### src/rtl/serial_cmd_pkg.sv
// rtl/serial_cmd_pkg.sv - opcode constants, per-opcode tables and FSM state type for the serial command protocol
package serial_cmd_pkg;

  localparam logic [7:0] OP_VERSION     = 8'd0;
  localparam logic [7:0] OP_DEADTICKS   = 8'd1;
  localparam logic [7:0] OP_FIRINGTICKS = 8'd2;
  localparam logic [7:0] OP_TOGGLE_EN   = 8'd3;
  localparam logic [7:0] OP_CLKSWITCH   = 8'd4;
  localparam logic [7:0] OP_PHASE_ALL   = 8'd5;
  localparam logic [7:0] OP_PHASEOFF    = 8'd6;
  localparam logic [7:0] OP_FULLWIDTH   = 8'd7;
  localparam logic [7:0] OP_PASSTHRU    = 8'd8;
  localparam logic [7:0] OP_PHASEDIR    = 8'd9;
  localparam logic [7:0] OP_HISTO       = 8'd10;
  localparam logic [7:0] OP_VETOLAST    = 8'd11;
  localparam logic [7:0] OP_PHASE_C1    = 8'd12;

  typedef enum logic [2:0] {
    ST_IDLE,
    ST_TX_OP,
    ST_TX_GAP,
    ST_TX_ARG,
    ST_TX_DRAIN,
    ST_RECV,
    ST_DONE
  } state_e;

  function automatic logic op_nargs(input logic [7:0] op);
    return (op == OP_DEADTICKS) || (op == OP_FIRINGTICKS);
  endfunction

  // Unknown opcodes expect no reply so the master never waits on them.
  function automatic logic [4:0] op_rsp_len(input logic [7:0] op);
    case (op)
      OP_VERSION: return 5'd1;
      OP_HISTO:   return 5'd16;
      default:    return 5'd0;
    endcase
  endfunction

endpackage

### src/rtl/serial_rsp_collector.sv
// rtl/serial_rsp_collector.sv - little-endian response shift-in with saturating inter-byte timeout
module serial_rsp_collector #(
  parameter int TIMEOUT_CYCLES = 50000000,
  parameter int TIMER_W        = 32
) (
  input  logic         clk_i,
  input  logic         reset_i,
  input  logic         clear_i,
  input  logic         start_i,
  input  logic         active_i,
  input  logic         rx_ready_i,
  input  logic [7:0]   rx_data_i,
  input  logic [4:0]   exp_len_i,
  output logic [127:0] data_o,
  output logic [4:0]   count_o,
  output logic         complete_o,
  output logic         expire_o
);

  localparam logic [TIMER_W-1:0] TIMER_LAST = TIMER_W'(TIMEOUT_CYCLES - 1);

  logic [127:0]       data_q;
  logic [4:0]         count_q;
  logic [TIMER_W-1:0] timer_q;
  logic               store;

  assign store      = active_i && rx_ready_i;
  assign complete_o = store && ((count_q + 5'd1) == exp_len_i);
  // A byte landing on the expiry cycle wins over the timeout.
  assign expire_o   = active_i && !rx_ready_i && (timer_q == TIMER_LAST);
  assign data_o     = data_q;
  assign count_o    = count_q;

  always_ff @(posedge clk_i) begin
    if (reset_i) begin
      data_q  <= '0;
      count_q <= '0;
      timer_q <= '0;
    end else begin
      if (clear_i) begin
        data_q  <= '0;
        count_q <= '0;
      end else if (store) begin
        data_q[{count_q[3:0], 3'b000} +: 8] <= rx_data_i;
        count_q <= count_q + 5'd1;
      end
      if (start_i || store) begin
        timer_q <= '0;
      end else if (active_i && (timer_q != '1)) begin
        timer_q <= timer_q + 1'b1;
      end
    end
  end

endmodule

### src/rtl/serial_cmd_initiator.sv
// rtl/serial_cmd_initiator.sv - sends opcode/argument bytes over UART and collects the fixed-length reply
module serial_cmd_initiator
  import serial_cmd_pkg::*;
#(
  parameter int TIMEOUT_CYCLES = 50000000,
  parameter int TIMER_W        = 32
) (
  input  logic         clk,
  input  logic         reset,
  input  logic         cmd_valid,
  output logic         cmd_ready,
  input  logic [7:0]   cmd_opcode,
  input  logic [7:0]   cmd_arg,
  input  logic         txBusy,
  output logic         txStart,
  output logic [7:0]   txData,
  input  logic         rxReady,
  input  logic [7:0]   rxData,
  output logic         rsp_valid,
  output logic [127:0] rsp_data,
  output logic [4:0]   rsp_count,
  output logic         rsp_timeout,
  output logic         rx_stray
);

  state_e     state_q;
  logic [7:0] op_q;
  logic [7:0] arg_q;
  logic       arg_pending_q;
  logic       cmd_ready_q;
  logic       tx_start_q;
  logic [7:0] tx_data_q;
  logic       rsp_valid_q;
  logic       rsp_timeout_q;
  logic       rx_stray_q;

  logic       accept;
  logic [4:0] exp_len;
  logic       coll_start;
  logic       coll_complete;
  logic       coll_expire;

  assign accept     = (state_q == ST_IDLE) && cmd_valid && cmd_ready_q;
  assign exp_len    = op_rsp_len(op_q);
  assign coll_start = (state_q == ST_TX_DRAIN) && !txBusy && (exp_len != 5'd0);

  serial_rsp_collector #(
    .TIMEOUT_CYCLES (TIMEOUT_CYCLES),
    .TIMER_W        (TIMER_W)
  ) u_collector (
    .clk_i      (clk),
    .reset_i    (reset),
    .clear_i    (accept),
    .start_i    (coll_start),
    .active_i   (state_q == ST_RECV),
    .rx_ready_i (rxReady),
    .rx_data_i  (rxData),
    .exp_len_i  (exp_len),
    .data_o     (rsp_data),
    .count_o    (rsp_count),
    .complete_o (coll_complete),
    .expire_o   (coll_expire)
  );

  always_ff @(posedge clk) begin
    if (reset) begin
      state_q       <= ST_IDLE;
      op_q          <= '0;
      arg_q         <= '0;
      arg_pending_q <= 1'b0;
      cmd_ready_q   <= 1'b0;
      tx_start_q    <= 1'b0;
      tx_data_q     <= '0;
      rsp_valid_q   <= 1'b0;
      rsp_timeout_q <= 1'b0;
      rx_stray_q    <= 1'b0;
    end else begin
      tx_start_q  <= 1'b0;
      rsp_valid_q <= 1'b0;
      rx_stray_q  <= rxReady && (state_q != ST_RECV);
      case (state_q)
        ST_IDLE: begin
          cmd_ready_q <= 1'b1;
          if (accept) begin
            op_q          <= cmd_opcode;
            arg_q         <= cmd_arg;
            arg_pending_q <= op_nargs(cmd_opcode);
            rsp_timeout_q <= 1'b0;
            cmd_ready_q   <= 1'b0;
            state_q       <= ST_TX_OP;
          end
        end
        ST_TX_OP: begin
          if (!txBusy) begin
            tx_start_q <= 1'b1;
            tx_data_q  <= op_q;
            state_q    <= ST_TX_GAP;
          end
        end
        // The strobe is visible here, giving the transmitter a cycle to raise busy.
        ST_TX_GAP: begin
          state_q <= arg_pending_q ? ST_TX_ARG : ST_TX_DRAIN;
        end
        ST_TX_ARG: begin
          if (!txBusy) begin
            tx_start_q    <= 1'b1;
            tx_data_q     <= arg_q;
            arg_pending_q <= 1'b0;
            state_q       <= ST_TX_GAP;
          end
        end
        ST_TX_DRAIN: begin
          if (!txBusy) begin
            if (exp_len == 5'd0) begin
              rsp_valid_q <= 1'b1;
              state_q     <= ST_DONE;
            end else begin
              state_q <= ST_RECV;
            end
          end
        end
        ST_RECV: begin
          if (coll_complete) begin
            rsp_valid_q <= 1'b1;
            state_q     <= ST_DONE;
          end else if (coll_expire) begin
            rsp_timeout_q <= 1'b1;
            rsp_valid_q   <= 1'b1;
            state_q       <= ST_DONE;
          end
        end
        ST_DONE: begin
          cmd_ready_q <= 1'b1;
          state_q     <= ST_IDLE;
        end
        default: state_q <= ST_IDLE;
      endcase
    end
  end

  assign cmd_ready   = cmd_ready_q;
  assign txStart     = tx_start_q;
  assign txData      = tx_data_q;
  assign rsp_valid   = rsp_valid_q;
  assign rsp_timeout = rsp_timeout_q;
  assign rx_stray    = rx_stray_q;

endmodule
### config.mk
export PLATFORM = asap7
export DESIGN_NAME = serial_cmd_initiator
export DESIGN_NICKNAME = d
export VERILOG_FILES = /design/src/rtl/serial_cmd_pkg.sv /design/src/rtl/serial_rsp_collector.sv /design/src/rtl/serial_cmd_initiator.sv
export SDC_FILE = /design/constraint.sdc
export NUM_CORES = 1
export LEC_CHECK = 0
export BUFFER_PORTS_ARGS = -buffer_cell BUFx2_ASAP7_75t_R
export CORE_AREA = 3 3 26.3 21.9
export CORNER = BC
export CTS_BUF_LIST = BUFx16f_ASAP7_75t_R
export CTS_CLUSTER_SIZE = 24
export DETAILED_ROUTE_END_ITERATION = 8
export DIE_AREA = 0 0 29.3 24.9
export GPL_ROUTABILITY_DRIVEN = 0
export PLACE_DENSITY = 0.6
export RECOVER_POWER = 25
export SLEW_MARGIN = 20
export SYNTH_ARGS = -nofsm -noshare
export SYNTH_HDL_FRONTEND = slang
export SYNTH_SLANG_ARGS = --single-unit
### constraint.sdc
# times in ps, capacitances in fF
create_clock -name clk -period 208 [get_ports clk]
set_input_delay 0 -clock clk [delete_from_list [all_inputs] [get_ports clk]]
set_output_delay 0 -clock clk [all_outputs]
set_load 3 [all_outputs]
* Word level (Yosys, flattened, before mapping)
Index checks and enable logic that the tools add are counted.
Widths: inputs -> output; s select.
** Cells by class
- $add $sub $neg :: 3
- Equal/unequal tests :: 21
- Shift-type cells :: 2
- Mux-type cells :: 28
- Bitwise operators :: 1
- Reductions and logical operators :: 31
** Operators with widths (number)
- $bwmux 128 :: 1
- $shift 8x9->128 const A :: 1
- $shiftx 8x9->128 :: 1
- $add 32x1->32 const B :: 1
- $eq 32x26->1 const B :: 1
- $ne 32x32->1 const B :: 1
- $mux 3 :: 6
- $mux 8 :: 2
- $pmux 8 s2 :: 1
- $pmux 3 s5 :: 1
- $ne 2x2->1 const B :: 7
- $mux 1 :: 11
- $logic_and 1x1->1 :: 10
- $pmux 5 s2 :: 1
- $eq 3x3->1 const B :: 3
- $neg 7->9 :: 1
- $eq 8x1->1 const B :: 1
- $eq 8x2->1 const B :: 1
- $eq 8x4->1 const B :: 1
- $logic_not 8->1 :: 1
- $pmux 1 s2 :: 4
- $reduce_and 4->1 :: 2
- $reduce_bool 2->1 :: 4
- $reduce_or 2->1 :: 4
- 14 further kinds :: 19
** Storage, ports and cells
- Register bits :: 198
- Input bits :: 29
- Output and inout port bits :: 146
- Word-level logic and storage cells :: 99

* Logic depth before layout (Yosys ltp)
Gate-level depths: netlist (run 1).
- Depth in word-level cells :: 6
- Mapped depth :: 10
- Depth with buffers taken out :: 6

* By module
From an unflattened synthesis (run 1), not the netlist that was laid out.
** Unflattened totals
- Cells, all modules :: 1075
- Area total of the unflattened synthesis :: 134.982 µm²
** Modules (own cells, without submodules)
- serial_rsp_collector :: instances 1, cells each 902, area each 111.989 µm², seq. area each 48.114 µm²
- serial_cmd_initiator :: instances 1, cells each 173, area each 22.993 µm², seq. area each 9.623 µm²

* Worst setup path after synthesis (run 1)
OpenSTA, ideal clock, no wires.
- Path type :: reg-to-reg
- Start :: register u_collector.timer_q[1]
- End :: register u_collector.timer_q[21]
- Library setup time :: 15.0 ps
- Arrival :: 222.9 ps
- Data required time :: 193.0 ps
- Setup slack :: -29.9 ps
- Cell stages (with the launch flop) :: 7
- Buffers on the path :: 0
- Clock period less this slack :: 237.9 ps
- Cell sequence :: DFFHQNx1 -> OR3x2 -> OR4x2 -> OR4x1 -> OR3x1 -> XOR2x2 -> AND2x2
** Between the ends
- Longest elaborated chain between the ends :: 2
- Elaborated cells between the ends (all ways) :: 3
- Classes of those cells :: 1 x add/sub; 1 x eq/ne; 1 x reduce/logical
** Ends and longest elaborated chain
- start: declaration :: line serial_rsp_collector.sv:24 : logic [TIMER_W-1:0] timer_q;
- start signal: assignment :: line serial_rsp_collector.sv:50 : timer_q <= timer_q + 1'b1;
- parallel branches: the longest is 2 deep, another holds $add 32x1->32
Several ways; the timed one is not identified.
A chain may end at the register's enable or synchronous reset.

* Worst setup path after layout (run 1)
- Start :: register state_q[1]
- End :: register u_collector.data_q[25] (netlist: u_collector.data_o[25])
** Between the ends
- Longest elaborated chain between the ends :: 4
- Elaborated cells between the ends (all ways) :: 6
- Classes of those cells :: 1 x eq/ne; 5 x reduce/logical
** Ends and longest elaborated chain
- start: declaration :: line serial_cmd_initiator.sv:26 : state_e state_q;
- start signal: assignment :: line serial_cmd_initiator.sv:102 : state_q <= arg_pending_q ? ST_TX_ARG : ST_TX_DRAIN;
- $logic_not 3->1 :: line serial_cmd_initiator.sv:43 : assign accept = (state_q == ST_IDLE) && cmd_valid && cmd_ready_q;
- $logic_and 1x1->1 (2 in series) :: line serial_cmd_initiator.sv:43
- $reduce_or 2->1 (no line)
- end signal: indexed assignment :: line serial_rsp_collector.sv:44 : data_q[{count_q[3:0], 3'b000} +: 8] <= rx_data_i;
- end: declaration :: line serial_rsp_collector.sv:22 : logic [127:0] data_q;
Parallel ways exist; a longest one is shown, timed or not.

==> impl_metrics.toml, run 1 <==
[run_status]
status = "finished, violations left"
violations = "negative setup slack"

[floorplan]
dieArea_sq_um = 730
placement_rows = 69
dieWidth_um = 29.3
die_h_um = 24.9
core_area_sq_um = 434
start_util_pct = 29.7
ios = 175

[timing]
period_share_pct = 105
skew_ps = 5.38
finalCriticalPeriod_ps = 218
timing.hold.ws_ps = 3.15
finalWorstSetupSlack_ps = -9.57
maxSlewViolCount = 0
setup_violations = 37
timing.fmax_mhz = 4600
relSlewSlack_pct = 79.3
rsz0062_at_grt = "yes"
worst-slew-pin-transition_ps = 66.1
finalHoldViolations = 0
fin_setup_tns_ps = -111

[cts]
cts.reportedPaths.clkPinSlew_ps = 12
insertion_delay_ps = 50
tritoncts = "built"
cts_max_level = 4
ctsLongestPathBuffers = 2
numCtsBuffers = 17
clock-sinks = 198
cts-root-buf = "BUFx16f"

[pwr]
p_int_mw = 2.68
vdd_ir_drop_max_mv = 8.16
powerDensity_nw_per_um2 = 22300
netSwitchingPower_mw = 1.11
share_seq_of_total_power_pct = 41.9
clockPowerShare_pct = 40.6
swShare_pct = 29.3
p_comb_share_pct = 17.5
p_leak_nw = 123

[global_route]
grt_max_degree = 41
grt_usage_pct = 6.06
grt_pass1_wl_mm = 5.46
first_global_vias = 9031
overflow = 0

[route]
wirelength_mm = 3.77
wl_m2_mm = 1.57
drtPass1Iterations = 4
drtIter0Drc = 193
post-route-drc-count = 0
num_vias = 10170
wire_per_inst_um = 2.53
dr_wl_m4_um = 468
vias_per_cell = 6.83
postRouteAntennaNets = 0
m3_length_mm = 1.60

[synth]
synth_fp_nets = 1029
yosys.area_share.simple_pct = 22.7
synthAdderAreaFrac_pct = 0
synth_compound_area_share_pct = 20.0
ys_ff_latch = 198
ys_seq_area_share_pct = 44.8
ys_types = 37
syn_avg_cell_area_sq_um = 0.129
syn_area_sq_um = 129
synth_xor_area_share_pct = 2.14
ys_warn_count = 1
synth_comb_area_leader = "simple AND/OR/NAND/NOR gates"
netlist_instances = 1000

[cells_and_area]
fillCellCount = 2049
syn_to_final_growth_pct = 31.6
fin_util_pct = 39.1
final_common_cell = "BUFx2"
final_cells = 1489
antenna_cells = 0
final_nets = 1367
layout_common_cells = "BUFx2, DFFHQNx1, INVx1"
multi_input_area_sq_um = 59.7
drive_above_1_share_pct = 49.4
regArea_sq_um = 57.7

[worst_setup_path]
critical_path_class = "register to register"
critPathTopFamily = "simple AND/OR/NAND/NOR gates"
cp_data_arrival_time_ps = 260
cp-end-kind = "register"
path_cells = "INVx4 -> OR4x2 -> OR2x6 -> OR4x1 -> BUFx6f -> NAND2x1 -> OA211x2"
slowest_stage = "DFFHQNx1"
cp_max_fo = 8
cpPeakStageDelay_ps = 46
worst-endpoint-required_ps = 250
cp-start-kind = "register"
path_buf_inv = 2

[placed_design]
dp_cells = 1354
io_buffers = 174
hpwl_mm = 2.72

[hold_path]
hold_class = "input port to register"

[job]
drv_cap = 0
area by class of cell:
cell class | count | area share, %
multi-input combinational | 564 | 35.2
sequential | 198 | 34.0
timing repair buffer | 387 | 18.7
inverter | 170 | 4.42
clock buffer | 17 | 3.21
tap | 138 | 2.37
clock inverter | 15 | 2.09
final timing paths:
| kind | slack, ps | end | from | cells past startpoint |
|---|---|---|---|---|
| hold reg to reg | 45 | txData[7] | txData[7] | 2 |
| setup / recovery | -10 | u_collector.data_o[25] | state_q[1] | 7 |
| setup reg to reg | -10 | u_collector.data_o[25] | state_q[1] | 7 |
| hold / removal | 3 | u_collector.data_o[105] | rxData[1] | 3 |
synthesized netlist by cell type:
library cell	count	area [sq um]
AOI211x1	4	0.700
OA211x2	134	15.6
AOI221x1	1	0.204
OR4x1	24	2.45
XOR2x2	2	0.321
AND2x2	31	2.71
AND3x2	1	0.102
OA21x2	25	2.55
XNOR2x1	1	0.175
NOR2x1	19	1.66
INVx3	1	0.0729
AO21x1	25	2.19
AO32x1	1	0.117
AO22x1	8	1.05
BUFx6f	3	0.437
XOR2x1	1	0.175
AND3x1	39	3.41
BUFx3	17	1.49
OR3x1	32	2.80
BUFx12f	1	0.262
AND4x1	13	1.33
NOR3x1	7	1.12
AO221x1	2	0.292
OR3x2	1	0.102
AND5x1	3	0.350
OR4x2	1	0.117
DFFHQNx1	198	57.7
BUFx4f	3	0.350
OR5x1	5	0.583
AOI21x1	14	1.63
OR2x2	17	1.49
NAND2x1	126	11.0
BUFx2	47	3.43
OAI21x1	10	1.17
XNOR2x2	13	2.08
OA31x2	1	0.219
INVx1	169	7.39
through the flow:
stage / power (mW) / worst slack (ps) / instance area [sq um]
finish: 3.78 / -9.57 / 170
global route: 3.89 / -15.5 / 170
CTS: 3.79 / -7.77 / 167
detailed placement: 2.23 / -12.8 / 151
global placement: 2.23 / -9.88 / 151
floorplan: 2.10 / -26.6 / 131
sequential cells by signal, summed over array words and instances (netlist names), 3 cells and up:
name	cells
u_collector.data_o	128
op_q	8
state_q	3
txData	8
u_collector.timer_q	32
u_collector.count_o	5
arg_q	8
power by group through the flow:
stage	registers [mW]	clock network, mW	logic (mW)
6_report	1.59	1.54	0.663
5_1_grt	1.59	1.61	0.693
4_1_cts	1.59	1.55	0.651
3_5_place_dp	1.63	0	0.603
3_3_place_gp	1.63	0	0.601
2_1_floorplan	1.63	0	0.479
per-layer routing:
layer / vias to the layer above / global-route usage (%) / part of all wire, %
M6: 0 / 0 / 0
M4: 105 / 3.51 / 12
M7: - / 0 / 0
M2: 5513 / 14.1 / 42
M3: 545 / 10.7 / 42
M5: 0 / 1.54 / 3.6
M1: 4007 / - / -
kinds of logic (layout without fill, tap and decap cells):
| logic type | after synthesis | count (layout) |
|---|---|---|
| compound gates | 225 | 226 |
| xor+xnor | 17 | 17 |
| buf+inv | 241 | 589 |
| flops | 198 | 198 |
| simple gates | 319 | 321 |
tightest hold or removal path, stage by stage:
cell and delay (ps):
BUFx2 11, BUFx2 26, OA211x2 28
what timing repair did:
item / CTS / global route
setup buffers: 14 / 10
resized for setup: 6 / 20
hold buffers: 74 / 0
pin swaps: 22 / 17
hold endpoints to repair: 115 / 0
cloned: 2 / 3
setup endpoints to repair: 53 / 118
No activity file was read; power rests on OpenSTA's default activity.
==> inputs of run 2 (changes only) <==
Settings changed: CORE_AREA 3 3 26.3 21.9 to 1.5 1.5 24.8 20.4, DIE_AREA 0 0 29.3 24.9 to 0 0 26.3 21.9.
==> run 2 against run 1 <==
The flow still finishes with violations (negative setup slack). Largest cell class unchanged. Routed wire length shrank 6.0%. Die area is 21% lower. Clock power up 5%. Clock skew fell by 0.069 ps. Highest routed layer unchanged. Total power is 2.6% higher. Largest power group is now clock. Via count up 0.93%.
==> impl_metrics.toml, run 2 (same netlist as run 1, synthesis figures left out) <==
[timing]
finalWorstSetupSlack_ps = -7.14
relSlewSlack_pct = 74.1
finalCriticalPeriod_ps = 215
rsz0062_at_grt = "yes"
period_share_pct = 103
worst-slew-pin-transition_ps = 82.8
finalHoldViolations = 0
setup_violations = 45
maxSlewViolCount = 0
skew_ps = 5.31
timing.fmax_mhz = 4650

[run_status]
violations = "negative setup slack"
status = "finished, violations left"

[pwr]
p_leak_nw = 126
power_mw = 3.88
powerDensity_nw_per_um2 = 22500
vdd_ir_drop_max_mv = 9.75

[route]
drtPass1Iterations = 6
postRouteAntennaNets = 0
wirelength_mm = 3.54
wl_m2_mm = 1.55
dr_wl_m4_um = 288
m3_length_mm = 1.60
vias_per_cell = 6.85
post-route-drc-count = 0
num_vias = 10265
wire_per_inst_um = 2.36
drtIter0Drc = 214

[worst_setup_path]
worst-endpoint-required_ps = 248
rrSetupSlack_ps = -7
cp-end-kind = "register"
cp_data_arrival_time_ps = 255
critical_path_class = "register to register"
cp_max_fo = 4
cp-start-kind = "register"

[cells_and_area]
drive_above_1_share_pct = 50.0
largest_register_ffs = 128
final_common_cell = "BUFx2"
syn_to_final_growth_pct = 33.6
fin_util_pct = 39.7
final_cells = 1499
antenna_cells = 0
finalInstanceArea_sq_um = 172
layout_common_cells = "BUFx2, DFFHQNx1, INVx1"
final_nets = 1377

[floorplan]
die_h_um = 21.9
core_area_sq_um = 434
start_util_pct = 29.7
dieArea_sq_um = 576
dieWidth_um = 26.3
placement_rows = 69
ios = 175

[placed_design]
io_buffers = 174
hpwl_mm = 2.42
dp_slack_ps = -11.8
place_area_sq_um = 152
dp_cells = 1360

[cts]
cts_max_level = 4
tritoncts = "built"
numCtsBuffers = 17
ctsLongestPathBuffers = 2
insertion_delay_ps = 50
cts-root-buf = "BUFx16f"
clock-sinks = 198
cts.reportedPaths.clkPinSlew_ps = 14

[global_route]
overflow = 0
first_global_vias = 9360
grt_usage_pct = 7.28
grt_pass1_wl_mm = 5.26
grt_max_degree = 27

[hold_path]
hold_class = "input port to register"

[job]
drv_cap = 0
[run 2: cell count changes in the layout (fill, tap and decap cells not counted), moves of 2 or more]
| cell | delta |
|---|---|
| BUFx12f | +2 |
| BUFx6f | +10 |
| BUFx3 | -4 |
| BUFx2 | +3 |
| CKINVDCx10 | -2 |
| INVx5 | -3 |
| CKINVDCx9p33 | +2 |
| AND3x1 | -2 |
[run 2: repair_timing]
action,CTS,global route
pin swaps,31,32
setup buffers,9,16
gates cloned,4,1
hold buffers,77,0
gates resized for setup,19,18
endpoints found under the setup margin,86,147
endpoints found under the hold margin,110,0
[run 2: critical path, stage by stage (launching register included)]
cell	delay, ps
DFFHQNx1	39
OR3x1	25
OR4x2	37
OR4x1	34
OR3x1	30
XOR2x2	26
AND2x2	14
[run 2: metrics by stage]
step	hold WS, ps	TNS, ps
2_1_floorplan	-0.538	-961
3_3_place_gp	21.1	-244
3_5_place_dp	20.4	-389
4_1_cts	0.859	-186
5_1_grt	1.48	-500
6_report	2.95	-132
[run 2: where the power goes]
part           internal (mW)  switching, mW
sequential              1.54         0.0452
combinational          0.328          0.349
clock                  0.870          0.748
[run 2: worst paths after layout]
check,from,endpoint,cells after the start
setup / recovery,u_collector.timer_q[13],u_collector.timer_q[21],6
hold / removal,rxData[3],u_collector.data_o[107],3
setup reg to reg,u_collector.timer_q[13],u_collector.timer_q[21],6
hold reg to reg,txData[3],txData[3],2
[run 2: final cells by class]
cell class              instances  area (sq um)
repair buffers                397          33.4
flip-flops and latches        198          57.7
well taps                     138          4.02
clock buffers                  18          5.77
multi-input cells             564          59.8
fillers                      2088           261
clock inverters                14          3.97
inverters                     170          7.49
[run 2: per-layer routing]
| metal | track usage, % | share of wire (%) | vias up |
|---|---|---|---|
| M3 | 13.7 | 45 | 563 |
| M4 | 2.43 | 8.1 | 111 |
| M2 | 17.8 | 44 | 5565 |
| M5 | 1.57 | 2.8 | 0 |
| M7 | 0 | 0 | - |
| M1 | - | - | 4026 |
| M6 | 0 | 0 | 0 |
==> inputs of run 3 (changes only) <==
Settings changed: ABC_CLOCK_PERIOD_IN_PS from default to 208, CORE_AREA 1.5 1.5 24.8 20.4 to 1.5 1.5 27 22.2, DIE_AREA 0 0 26.3 21.9 to 0 0 28.5 23.7, PLACE_DENSITY 0.6 to 0.54.
==> run 3 against run 2 <==
The flow still finishes with violations (negative setup slack). Maximum frequency decreased by 5.7%. Die area increased by 17%. Flip-flop and latch count unchanged. Register-to-register slack got worse by 13 ps. Setup slack got worse by 13 ps. Core utilization decreased by 6.4 points. Routed wire length increased by 6.4%. Critical endpoint is now u_collector.timer_q[29]. Largest cell class unchanged. Highest routed layer unchanged.
==> impl_metrics.toml, run 3 (same netlist as run 1, synthesis figures left out) <==
[route]
drtIter0Drc = 183
post-route-drc-count = 0
wire_per_inst_um = 2.40
wirelength_mm = 3.77
num_vias = 10419
drtPass1Iterations = 4
vias_per_cell = 6.62
postRouteAntennaNets = 0

[cells_and_area]
final_common_cell = "BUFx2"
drive_above_1_share_pct = 50.6
fin_util_pct = 33.3
syn_to_final_growth_pct = 35.1
antenna_cells = 0
fillCellCount = 2403
final_nets = 1398
largest_register_ffs = 128
layout_common_cells = "BUFx2, DFFHQNx1, INVx1"

[timing]
timing.fmax_mhz = 4380
skew_ps = 20.2
worst-slew-pin-transition_ps = 85.3
maxSlewViolCount = 0
relSlewSlack_pct = 73.3
finalWorstSetupSlack_ps = -20.1
finalHoldViolations = 0
finalCriticalPeriod_ps = 228
timing.hold.ws_ps = 2.74
rsz0062_at_grt = "yes"
period_share_pct = 110
setup_violations = 135

[job]
drv_cap = 0

[floorplan]
die_h_um = 23.7
dieArea_sq_um = 675
core_area_sq_um = 523
ios = 175
start_util_pct = 24.6
placement_rows = 76
dieWidth_um = 28.5

[global_route]
overflow = 0
grt_usage_pct = 6.49
grt_max_degree = 34
first_global_vias = 9297
grt_pass1_wl_mm = 5.44

[cts]
numCtsBuffers = 17
cts-root-buf = "BUFx16f"
clock-sinks = 198
cts_max_level = 4
ctsLongestPathBuffers = 2
insertion_delay_ps = 61
tritoncts = "built"
cts.reportedPaths.clkPinSlew_ps = 12

[worst_setup_path]
crit_top_cell = "OR3x1"
reg2regPathDepth = 7
critPathTopFamily = "simple AND/OR/NAND/NOR gates"
slowest_stage = "DFFHQNx1"
cp_max_fo = 5
cp-end-kind = "register"
worst-endpoint-required_ps = 241
path_depth = 7
path_cells = "OR4x1 -> OR3x1 -> BUFx3 -> OR3x1 -> OR5x1 -> OR3x1 -> AOI21x1"
path_buf_inv = 1
critical_path_class = "register to register"
cp_data_arrival_time_ps = 261
cpPeakStageDelay_ps = 38
cp-start-kind = "register"

[pwr]
powerDensity_nw_per_um2 = 22600
p_leak_nw = 127
vdd_ir_drop_max_mv = 9.02

[run_status]
status = "finished, violations left"
violations = "negative setup slack"

[placed_design]
hpwl_mm = 2.56
dp_slack_ps = -19.3
io_buffers = 174

[hold_path]
hold_class = "input port to register"
whs_path_depth = 6
-- run 3: cell types whose count changed in the layout (fill, tap and decap cells not counted), sizes merged --
cell,previous run,this run
INV,174,179
BUF,415,438
OR2,17,18
CKINVDC,10,2
-- run 3: final timing paths --
check / startpoint / end / slack (ps)
max: u_collector.timer_q[6] / u_collector.timer_q[29] / -20
min: rxReady / rx_stray / 3
max reg2reg: u_collector.timer_q[6] / u_collector.timer_q[29] / -20
min reg2reg: arg_q[6] / txData[6] / 45
-- run 3: tightest hold or removal path, cell delays in order --
cell and delay [ps]:
BUFx2 10, BUFx2 12, BUFx2 16, BUFx2 14, AND3x1 10, BUFx2 12
-- run 3: timing repair --
item                                   4_1_cts  5_1_grt
hold buffers                                82       12
endpoints found under the hold margin      115       14
setup buffers                               13       19
setup endpoints to repair                   47      162
pin swaps                                   19       43
resized for setup                            4       42
gates cloned                                 2        6
-- run 3: through the flow --
| stage | area (sq um) | power [mW] | setup TNS (ps) | std cells |
|---|---|---|---|---|
| after global routing | 174 | 4.03 | -1612 | 1573 |
| final | 174 | 3.93 | -1013 | 1573 |
| after CTS | 169 | 3.90 | -59.2 | 1538 |
| after detailed placement | 153 | 2.24 | -299 | 1409 |
| after global placement | 153 | 2.24 | -251 | 1409 |
| after floorplan | 131 | 2.10 | -961 | 1000 |
-- run 3: per-layer routing --
metal | track usage (%) | routed length, um | vias to the layer above | share of wire (%)
M1 | - | - | 4069 | -
M2 | 15.8 | 1650 | 5686 | 44
M3 | 11.5 | 1670 | 554 | 44
M4 | 2.63 | 325 | 110 | 8.6
M5 | 1.96 | 125 | 0 | 3.3
M6 | 0 | 0 | 0 | 0
M7 | 0 | 0 | - | 0
-- run 3: power breakdown --
part / switching (mW) / internal (mW)
combinational: 0.360 / 0.347
clock: 0.672 / 0.966
sequential: 0.0464 / 1.54
total: 1.08 / 2.86
-- run 3: final cells by class --
type                    instances  area (sq um)  share of cell area (%)
inverters                     170          7.49                    4.30
repair buffers                417          35.0                    20.1
flip-flops and latches        198          57.7                    33.1
clock buffers                  21          6.74                    3.87
clock inverters                11          1.55                   0.887
well taps                     191          5.57                    3.20
multi-input cells             565          60.1                    34.5
